--- src/rtl/sm4_pkg.sv ---
// Shared SM4 definitions: FK/CK constants, the key-schedule linear transform and FSM states.
// The WIPE state exists only when SM4_KS_ZEROIZE_EN is defined.
package sm4_pkg;

  localparam int RK_W   = 32;
  localparam int RK_NUM = 32;

  localparam logic [127:0] FK = 128'hA3B1BAC6_56AA3350_677D9197_B27022DC;

`ifdef SM4_KS_ZEROIZE_EN
  typedef enum logic [2:0] {ST_IDLE, ST_SUB, ST_UPD, ST_READY, ST_WIPE} ks_state_e;
`else
  typedef enum logic [1:0] {ST_IDLE, ST_SUB, ST_UPD, ST_READY} ks_state_e;
`endif

  // CK_i byte j (MSB first) = ((4i + j) * 7) mod 256
  function automatic logic [31:0] sm4_ck(input logic [4:0] i);
    logic [31:0] ck;
    ck = '0;
    for (int j = 0; j < 4; j++) begin
      ck[31-8*j -: 8] = 8'((4 * int'(i) + j) * 7);
    end
    return ck;
  endfunction

  function automatic logic [31:0] sm4_l_key(input logic [31:0] b);
    return b ^ {b[18:0], b[31:19]} ^ {b[8:0], b[31:9]};
  endfunction

endpackage

--- src/rtl/sm4_key_sched_if.sv ---
// Key-load handshake and round-key read port of the SM4 key scheduler.
// master = key source / reader, slave = sm4_key_sched.
interface sm4_key_sched_if;
  logic         KEY_VALID_i;
  logic [127:0] KEY_i;
  logic         KEY_READY_o;
  logic         RK_VLD_o;
  logic [4:0]   RK_IDX_i;
  logic         DEC_i;
  logic [31:0]  RK_o;

  modport master (
    output KEY_VALID_i, KEY_i, RK_IDX_i, DEC_i,
    input  KEY_READY_o, RK_VLD_o, RK_o
  );

  modport slave (
    input  KEY_VALID_i, KEY_i, RK_IDX_i, DEC_i,
    output KEY_READY_o, RK_VLD_o, RK_o
  );
endinterface

--- src/rtl/sm4_tau.sv ---
// SM4 tau: four byte-wide S-box lookups, each registered (1-cycle latency).
// Shared by the key schedule and the encrypt/decrypt round datapath.
module sm4_tau (
  input  logic        clk_i,
  input  logic [31:0] x_i,
  output logic [31:0] y_o
);

  localparam logic [2047:0] SBOX = {
    128'hd690e9fecce13db716b614c228fb2c05, 128'h2b679a762abe04c3aa44132649860699,
    128'h9c4250f491ef987a33540b43edcfac62, 128'he4b31ca9c908e89580df94fa758f3fa6,
    128'h4707a7fcf37317ba83593c19e6854fa8, 128'h686b81b27164da8bf8eb0f4b70569d35,
    128'h1e240e5e6358d1a225227c3b01217887, 128'hd40046579fd327524c3602e7a0c4c89e,
    128'heabf8ad240c738b5a3f7f2cef96115a1, 128'he0ae5da49b341a55ad933230f58cb1e3,
    128'h1df6e22e8266ca60c02923ab0d534e6f, 128'hd5db3745defd8e2f03ff6a726d6c5b51,
    128'h8d1baf92bbddbc7f11d95c411f105ad8, 128'h0ac13188a5cd7bbd2d74d012b8e5b4b0,
    128'h8969974a0c96777e65b9f109c56ec684, 128'h18f07dec3adc4d2079ee5f3ed7cb3948
  };

  for (genvar g = 0; g < 4; g++) begin : g_lane
    logic [7:0] sb_q;
    always_ff @(posedge clk_i) begin
      sb_q <= SBOX[2047 - 8*int'(x_i[8*g +: 8]) -: 8];
    end
    assign y_o[8*g +: 8] = sb_q;
  end

endmodule

--- src/rtl/sm4_key_sched.sv ---
// SM4 key expansion: one round key every two cycles (SUB: S-box lookup, UPD: store + shift).
// Defining SM4_KS_ZEROIZE_EN adds ZEROIZE_i and a WIPE state that clears the key store.
module sm4_key_sched
  import sm4_pkg::*;
(
  input  logic CLK_i,
  input  logic RST_i,
`ifdef SM4_KS_ZEROIZE_EN
  input  logic ZEROIZE_i,
`endif
  sm4_key_sched_if.slave bus
);

  // IDLE: no keys | SUB: tau lookup | UPD: write rk, shift K | READY: keys valid | WIPE: zero store
  ks_state_e        state_q, state_d;
  logic [4:0]       round_q, round_d;
  logic [0:3][31:0] k_q, k_d;
  logic             rk_vld_q, rk_vld_d;
  logic [RK_W-1:0]  rk_q;
  logic [RK_W-1:0]  mem [RK_NUM];

  logic             we;
  logic [4:0]       wa;
  logic [RK_W-1:0]  wd;
  logic [31:0]      tau_in, tau_out, rk_new;
  logic [4:0]       rd_idx;
  logic             accept;

  assign tau_in = k_q[1] ^ k_q[2] ^ k_q[3] ^ sm4_ck(round_q);
  assign rk_new = k_q[0] ^ sm4_l_key(tau_out);

  sm4_tau u_tau (
    .clk_i (CLK_i),
    .x_i   (tau_in),
    .y_o   (tau_out)
  );

  assign bus.KEY_READY_o = (state_q == ST_IDLE) || (state_q == ST_READY);
  assign bus.RK_VLD_o    = rk_vld_q;
  assign bus.RK_o        = rk_q;
  assign accept          = bus.KEY_VALID_i && bus.KEY_READY_o;
  assign rd_idx          = bus.DEC_i ? ~bus.RK_IDX_i : bus.RK_IDX_i;

  always_comb begin
    state_d  = state_q;
    round_d  = round_q;
    k_d      = k_q;
    rk_vld_d = rk_vld_q;
    we       = 1'b0;
    wa       = round_q;
    wd       = rk_new;
    case (state_q)
      ST_IDLE, ST_READY: begin
`ifdef SM4_KS_ZEROIZE_EN
        if (ZEROIZE_i) begin
          state_d  = ST_WIPE;
          round_d  = '0;
          rk_vld_d = 1'b0;
        end else
`endif
        if (accept) begin
          state_d  = ST_SUB;
          round_d  = '0;
          k_d      = bus.KEY_i ^ FK;
          rk_vld_d = 1'b0;
        end
      end
      ST_SUB: state_d = ST_UPD;
      ST_UPD: begin
        we      = 1'b1;
        k_d     = {k_q[1], k_q[2], k_q[3], rk_new};
        round_d = round_q + 5'd1;
        if (round_q == 5'd31) begin
          state_d  = ST_READY;
          rk_vld_d = 1'b1;
        end else begin
          state_d = ST_SUB;
        end
      end
`ifdef SM4_KS_ZEROIZE_EN
      ST_WIPE: begin
        we      = 1'b1;
        wd      = '0;
        round_d = round_q + 5'd1;
        if (round_q == 5'd31) state_d = ST_IDLE;
      end
`endif
      default: state_d = ST_IDLE;
    endcase
  end

  always_ff @(posedge CLK_i) begin
    if (RST_i) begin
      state_q  <= ST_IDLE;
      round_q  <= '0;
      k_q      <= '0;
      rk_vld_q <= 1'b0;
      rk_q     <= '0;
    end else begin
      state_q  <= state_d;
      round_q  <= round_d;
      k_q      <= k_d;
      rk_vld_q <= rk_vld_d;
      rk_q     <= mem[rd_idx];
    end
  end

  // Key store is deliberately not reset; only a completed expansion makes it valid.
  always_ff @(posedge CLK_i) begin
    if (we && !RST_i) mem[wa] <= wd;
  end

endmodule
--- src/flat_wrapper.sv ---
// flat-port wrapper written by rule: the top's interface ports become plain ports
module sm4_key_sched_flat import sm4_pkg::*;
  (CLK_i, RST_i, bus_KEY_VALID_i, bus_KEY_i, bus_RK_IDX_i, bus_DEC_i, bus_KEY_READY_o, bus_RK_VLD_o, bus_RK_o);
  sm4_key_sched_if bus_i ();
  input  logic CLK_i;
  input  logic RST_i;
  input wire logic [$bits(bus_i.KEY_VALID_i)-1:0] bus_KEY_VALID_i;
  input wire logic [$bits(bus_i.KEY_i)-1:0] bus_KEY_i;
  input wire logic [$bits(bus_i.RK_IDX_i)-1:0] bus_RK_IDX_i;
  input wire logic [$bits(bus_i.DEC_i)-1:0] bus_DEC_i;
  output wire logic [$bits(bus_i.KEY_READY_o)-1:0] bus_KEY_READY_o;
  output wire logic [$bits(bus_i.RK_VLD_o)-1:0] bus_RK_VLD_o;
  output wire logic [$bits(bus_i.RK_o)-1:0] bus_RK_o;
  assign bus_i.KEY_VALID_i = bus_KEY_VALID_i;
  assign bus_i.KEY_i = bus_KEY_i;
  assign bus_i.RK_IDX_i = bus_RK_IDX_i;
  assign bus_i.DEC_i = bus_DEC_i;
  assign bus_KEY_READY_o = bus_i.KEY_READY_o;
  assign bus_RK_VLD_o = bus_i.RK_VLD_o;
  assign bus_RK_o = bus_i.RK_o;
  sm4_key_sched u_core (.CLK_i(CLK_i), .RST_i(RST_i), .bus(bus_i));
endmodule
--- config.mk ---
export PLATFORM = asap7
export DESIGN_NAME = sm4_key_sched_flat
export DESIGN_NICKNAME = d
export VERILOG_FILES = /design/src/rtl/sm4_pkg.sv /design/src/rtl/sm4_key_sched_if.sv /design/src/rtl/sm4_tau.sv /design/src/rtl/sm4_key_sched.sv /design/src/flat_wrapper.sv
export SDC_FILE = /design/constraint.sdc
export NUM_CORES = 2
export LEC_CHECK = 0
export BUFFER_PORTS_ARGS = -buffer_cell BUFx2_ASAP7_75t_R
export CELL_PAD_IN_SITES_DETAIL_PLACEMENT = 2
export CELL_PAD_IN_SITES_GLOBAL_PLACEMENT = 2
export CORE_AREA = 0.8 0.8 68.8 35.1
export CORNER = WC
export CTS_BUF_LIST = BUFx8_ASAP7_75t_R
export DETAILED_ROUTE_END_ITERATION = 6
export DIE_AREA = 0 0 69.6 35.9
export PLACE_DENSITY_LB_ADDON = 0.1
export SETUP_SLACK_MARGIN = 2.0
export SYNTH_ARGS = -nofsm -noshare
export SYNTH_HDL_FRONTEND = slang
export SYNTH_SLANG_ARGS = --single-unit
export TNS_END_PERCENT = 5
--- constraint.sdc ---
# times in ps, capacitances in fF
create_clock -name CLK_i -period 985 [get_ports CLK_i]
set_clock_uncertainty 20 [all_clocks]
set_input_delay 197 -clock CLK_i [delete_from_list [all_inputs] [get_ports CLK_i]]
set_output_delay 197 -clock CLK_i [all_outputs]
set_load 1 [all_outputs]
### After elaboration in Yosys (flattened, before gate mapping)

Memories as Yosys holds them, arrays and structs flattened. A register that Yosys moved wholly into a read port is not among the register bits.
Index checks and enable logic that the tools add are counted.

* register bits after elaboration: 168
* RAM bits: 1024
* input port bits: 137
* memories kept: 1

Memories
* u_core.mem: depth 32, width 32, rd ports 1, clocked after Yosys merged registers in 1, wr ports 1, line sm4_key_sched.sv:20 `logic [RK_W-1:0] mem [RK_NUM];`

* add/subtract/negate cells: 8
* $mul: 4
* eq/ne operators: 6
* shifts and indexed selects: 4
* mux-type cells: 14
* bitwise gates (word level): 8
* reductions and logical operators: 9

Operators with widths (count)
* $shiftx A2055 B12 Y8 const A: 4
* $pmux W128 S2: 1
* $xor A32 B32 Y32: 6
* $mux W128: 1
* $mul A32 B4 Y8 const B: 3
* $not A64 Y64: 1
* $sub A11 B11 Y12 const A: 4
* $add A7 B2 Y8 const B: 2
* $mux W5: 2
* $pmux W5 S2: 1
* $add A7 B1 Y8 const B: 1
* $mul A5 B3 Y6 const B: 1
* $pmux W2 S3: 1
* $add A5 B1 Y5 const B: 1
* $eq A5 B5 Y1 const B: 1
* $mux W1: 5
* $not A5 Y5: 1
* $eq A2 B2 Y1 const B: 2
* $mux W2: 2
* $ne A2 B1 Y1 const B: 2
* $reduce_and A3 Y1: 1
* $eq A2 B1 Y1 const B: 1
* $logic_and A1 B1 Y1: 2
* $logic_not A2 Y1: 1
* 6 further kinds: 6

### Logic depth before layout (Yosys ltp)

* depth after elaboration: 5
* gate-level depth with buffers: 12

### Modules after synthesis

From an unflattened synthesis, not the netlist that was laid out.

* cells, all modules: 8871
* area total of the unflattened synthesis: 1091.619 um^2

By module, submodules not included
* sm4_key_sched: times used 1, cells an instance 6649, area an instance 867.087 um^2, seq. area each 347.587 um^2
* sm4_tau: times used 1, cells an instance 2222, area an instance 224.532 um^2, seq. area each 9.331 um^2

### Least setup slack after synthesis

No wires, ideal clock.

* path type: register to register
* start point: register u_core.round_q[2]
* end point: register u_core.u_tau.g_lane[3].sb_q[7]
* setup time: 29.8 ps
* arrival time: 641.4 ps
* required time: 935.2 ps
* setup slack: 293.8 ps
* stages on the path, launching flop included: 12
* buffers on the path: 0
* period minus slack after synthesis: 691.2 ps
* cell sequence: DFFHQNx1 -> INVx2 -> FAx1 -> XOR2x2 -> XNOR2x2 -> XOR2x2 -> AO21x1 -> OA21x2 -> AO21x1 -> AND5x1 -> AO21x1 -> AO221x1

* cells in the longest elaborated chain, start to end: 4

RTL lines
* from (decl): line sm4_key_sched.sv:16 `logic [4:0] round_q, round_d;`
* from (signal assigned): line sm4_key_sched.sv:101 `round_q <= round_d;`
* $mul A5 B3 Y6: line sm4_pkg.sv:21 `ck[31-8*j -: 8] = 8'((4 * int'(i) + j) * 7);`
* $xor A32 B32 Y32: line sm4_key_sched.sv:29 `assign tau_in = k_q[1] ^ k_q[2] ^ k_q[3] ^ sm4_ck(round_q);`
* $sub A11 B11 Y12: line sm4_tau.sv:23 `sb_q <= SBOX[2047 - 8*int'(x_i[8*g +: 8]) -: 8];`
* $shiftx A2055 B12 Y8: line sm4_tau.sv:23
* to (signal assigned): line sm4_tau.sv:23
* to (decl): line sm4_tau.sv:21 `logic [7:0] sb_q;`

Every way passes these cells.
A chain may end at the register's enable or synchronous reset.

### Worst setup path in the final report

* start point: register u_core.round_q[1]
* end point: register u_core.u_tau.g_lane[3].sb_q[7]

Same word-level chain as after synthesis.

==> flow_metrics.env <==
export IMPL_ys_seq_area_share_pct=33.7
export IMPL_synthToLayoutAreaGrowth_pct=1.53
export IMPL_vdd_drop_max_v=0.00386
export IMPL_arrival_ps=1007
export IMPL_critical_path_top_delay_family="compound AO/OA/AOI/OAI gates"
export IMPL_crit_top_cell="XNOR2x1"
export IMPL_clk_path_buf_depth=4
export IMPL_drv_slew=0
export IMPL_place_inst=8480
export IMPL_drive_above_1_share_pct=43.9
export IMPL_synthTopCellsByCount="1298 x NAND2x1, 1286 x OA21x2, 1224 x DFFHQNx1"
export IMPL_slew_headroom_pct=11.2
export IMPL_ys_types=42
export IMPL_tightest_slew_ps=284
export IMPL_wl_m2_um=15500
export IMPL_synth_seq_cells=1224
export IMPL_hold_slack_ps=55.4
export IMPL_drt_total_wl_um=35900
export IMPL_grt_pass1_wl_um=50300
export IMPL_placed_area_um2=1040
export IMPL_clkTransAtPathRegs_ps=28
export IMPL_regArea_um2=357
export IMPL_post_route_min_period_ps=859
export IMPL_cts_tree="built"
export IMPL_n_antenna_cell=0
export IMPL_synth_area_um2=1060
export IMPL_ctsHoldBuffers=0
export IMPL_synth_most_common_cell="NAND2x1"
export IMPL_vias_per_cell=9.72
export IMPL_endpoint="u_core.u_tau.g_lane[3].sb_q[7]$_DFF_P_"
export IMPL_row_count=127
export IMPL_cap_violations=0
export IMPL_fmax_mhz=1160
export IMPL_synth_xor_area_share_pct=3.70
export IMPL_yosysWarnings=1
export IMPL_cts_sinks=1224
export IMPL_crit_buf_inv=1
export IMPL_crit_chain="XNOR2x1 -> XNOR2x1 -> XNOR2x1 -> BUFx6f -> NAND2x1 -> OA211x2 -> OR2x2 -> AO32x1 -> AO21x1 -> AO221x1"
export IMPL_cp_end_kind="flip-flop"
export IMPL_start_kind="flip-flop"
export IMPL_crit_slowest_cell="DFFHQNx2"
export IMPL_tns_ps=0
export IMPL_ant_nets=0
export IMPL_core_area_um2=2330
export IMPL_pin_count=171
export IMPL_routedWlPerCell_um=4.11
export IMPL_drtPass1Iterations=5
export IMPL_synth_top_cell_by_area="DFFHQNx1"
export IMPL_wl_m3_um=14600
export IMPL_fillers=14700
export IMPL_multi_input_area_um2=632
export IMPL_grt_max_degree=82
export IMPL_p_per_area_nw_per_um2=4500
export IMPL_r2r_end="u_core.u_tau.g_lane[3].sb_q[7]$_DFF_P_"
export IMPL_final_area_um2=1070
export IMPL_synth_top_area_share_pct=33.7
export IMPL_cts_made_buffers=153
export IMPL_drtIter0Drc=2117
export IMPL_required_ps=1133
export IMPL_cts_resized=0
export IMPL_cts_setup_buffers=0
export IMPL_status="complete, no violations"
export IMPL_syn_area_per_cell_um2=0.123
export IMPL_rsz0062_at_grt="no"
export IMPL_critical_path_class="flip-flop to flip-flop"
export IMPL_ys_top_cells_by_area="DFFHQNx1 34%, OA21x2 12%, NAND2x1 11%"
export IMPL_cp_depth=10
export IMPL_start_util_pct=45.4
export IMPL_synth_simple_area_share_pct=26.9
export IMPL_h_tree_depth=4
export IMPL_place_congestion=0.653
export IMPL_drcViolationCount=0
export IMPL_syn_nets=8717
export IMPL_final_nets=8390
export IMPL_m4_length_um=5210
export IMPL_grt_pass1_vias=74900
export IMPL_grt_overflow=0
export IMPL_crit_fanout=46
export IMPL_portBuffers=170
export IMPL_routed_via_count=84800
export IMPL_yosys_area_share_adder_pct=0.0813
export IMPL_r2r_start="u_core.round_q[1]$_SDFFE_PP0P_"
export IMPL_cts_root_buf="BUFx8"
export IMPL_insertion_delay_ps=177
export IMPL_fin_crit_sh_pct=87.2
export IMPL_reg2reg_setup_slack_ps=126
export IMPL_min_path_type="input pin to flip-flop"
export IMPL_layout_cells_non_filler=8729
export IMPL_setup_viol=0
export IMPL_synth_comb_area_leader="compound AO/OA/AOI/OAI gates"
export IMPL_synth_compound_area_share_pct=29.0
export IMPL_syn_inst=8579
export IMPL_dominantRegCellSynth="DFFHQNx1"
export IMPL_die_area_um2=2500
export IMPL_finalHoldViolCount=0
export IMPL_die_w_um=69.6
export IMPL_startpoint="u_core.round_q[1]$_SDFFE_PP0P_"
export IMPL_p_leak_nw=12400
export IMPL_grt_usage_pct=16.6
export IMPL_postSynth_asyncResetShare_pct=0
export IMPL_critPathMaxStageDelay_ps=156
export IMPL_dp_hpwl_um=22900
export IMPL_die_height_um=35.9
export IMPL_reg2reg_depth=10
==> through the flow <==
| step | setup WS [ps] | utilization, % | power, W |
|---|---|---|---|
| floorplan | 294 | - | 0.00346 |
| global placement | 162 | 44.6 | 0.00386 |
| detailed placement | 154 | 44.6 | 0.00387 |
| CTS | 166 | 46.1 | 0.00479 |
| global route | 124 | 46.1 | 0.00496 |
| finish | 126 | 46.1 | 0.00483 |
==> layout make-up <==
class / count / share of cell area (%)
Clock inverter: 67 / 0.328
Multi-Input combinational cell: 6360 / 58.8
Inverter: 112 / 0.463
Sequential cell: 1224 / 33.2
Timing Repair Buffer: 401 / 3.23
Clock buffer: 182 / 2.96
Tap cell: 383 / 1.04
==> placed cells by master (no fill, tap or decap), types with 4 or more instances in the layout <==
cell      instances
AO33x2            4
OAI22x1           4
XOR2x2           78
OR4x1            65
BUFx3            45
BUFx6f           43
AND5x1            6
BUFx5            39
AO22x1           17
AO221x1          96
OR5x1            16
OA21x2         1286
AND3x1          135
AO32x1           75
NAND2x1        1298
OA211x2         515
BUFx8           182
AO222x2           5
AND2x2          958
AOI211x1         59
MAJx2             5
AO21x1          672
DFFHQNx1       1223
OA33x2           10
INVx2            14
AOI221x1          4
OA222x2           7
NOR2x1          117
BUFx2           274
OAI21x1          52
INVx1           155
AOI22x1          10
XNOR2x1          13
OA22x2            5
OR3x1           555
AOI21x1          67
AND4x1           35
XNOR2x2         152
OR2x2            32
==> cells by family (layout without fill, tap and decap cells) <==
group,Yosys count,in the layout
AND/OR/NAND/NOR,3222,3222
AO/OA/AOI/OAI,2889,2889
flip-flops,1224,1224
buffers and inverters,995,762
XOR/XNOR,243,243
adder cells (fa/ha/maj),6,6
==> how the worst min path moves through the flow <==
| stage | startpoint | to | slack [ps] | cells past startpoint |
|---|---|---|---|---|
| after global placement | u_core.k_q[113]$_SDFFE_PP0P_ | u_core.k_q[113]$_SDFFE_PP0P_ | 69 | 1 |
| after floorplan | u_core.k_q[113]$_SDFFE_PP0P_ | u_core.k_q[113]$_SDFFE_PP0P_ | 66 | 1 |
| after global routing | bus_KEY_VALID_i | u_core.bus.RK_VLD_o$_SDFFE_PP0P_ | 42 | 3 |
| after CTS | bus_KEY_VALID_i | u_core.bus.RK_VLD_o$_SDFFE_PP0P_ | 38 | 3 |
| final | bus_KEY_VALID_i | u_core.bus.RK_VLD_o$_SDFFE_PP0P_ | 55 | 3 |
| after detailed placement | u_core.k_q[124]$_SDFFE_PP0P_ | u_core.k_q[124]$_SDFFE_PP0P_ | 69 | 1 |
==> sequential cells by signal, summed over array words and instances (netlist names) <==
name / cells
u_core.k_q: 128
u_core.bus.RK_VLD_o: 1
u_core.round_q: 5
u_core.u_tau.g_lane.sb_q: 32
u_core.state_q: 2
u_core.bus.RK_o: 32
u_core.mem: 1024
==> where the power goes <==
group / leakage, nW / internal, W / switching, W
Combinational: 7920 / 0.000989 / 0.00151
Sequential: 3790 / 0.00128 / 0.000109
Clock: 639 / 0.000501 / 0.000435
==> worst min-delay path: stages <==
cell	delay (ps)
BUFx2	28
AO21x1	29
NAND2x1	11
==> routing by layer <==
layer  vias to the layer above  GRT usage [%]  part of all wire, %
M7                           -              0                0.014
M6                           2          0.217                 0.17
M5                          32           1.58                  1.5
M4                         634           7.55                   15
M3                        6195           28.4                   41
M2                       48900           44.0                   43
M1                       29100              -                    -
Note: power is estimated with default switching activity, not from simulation.
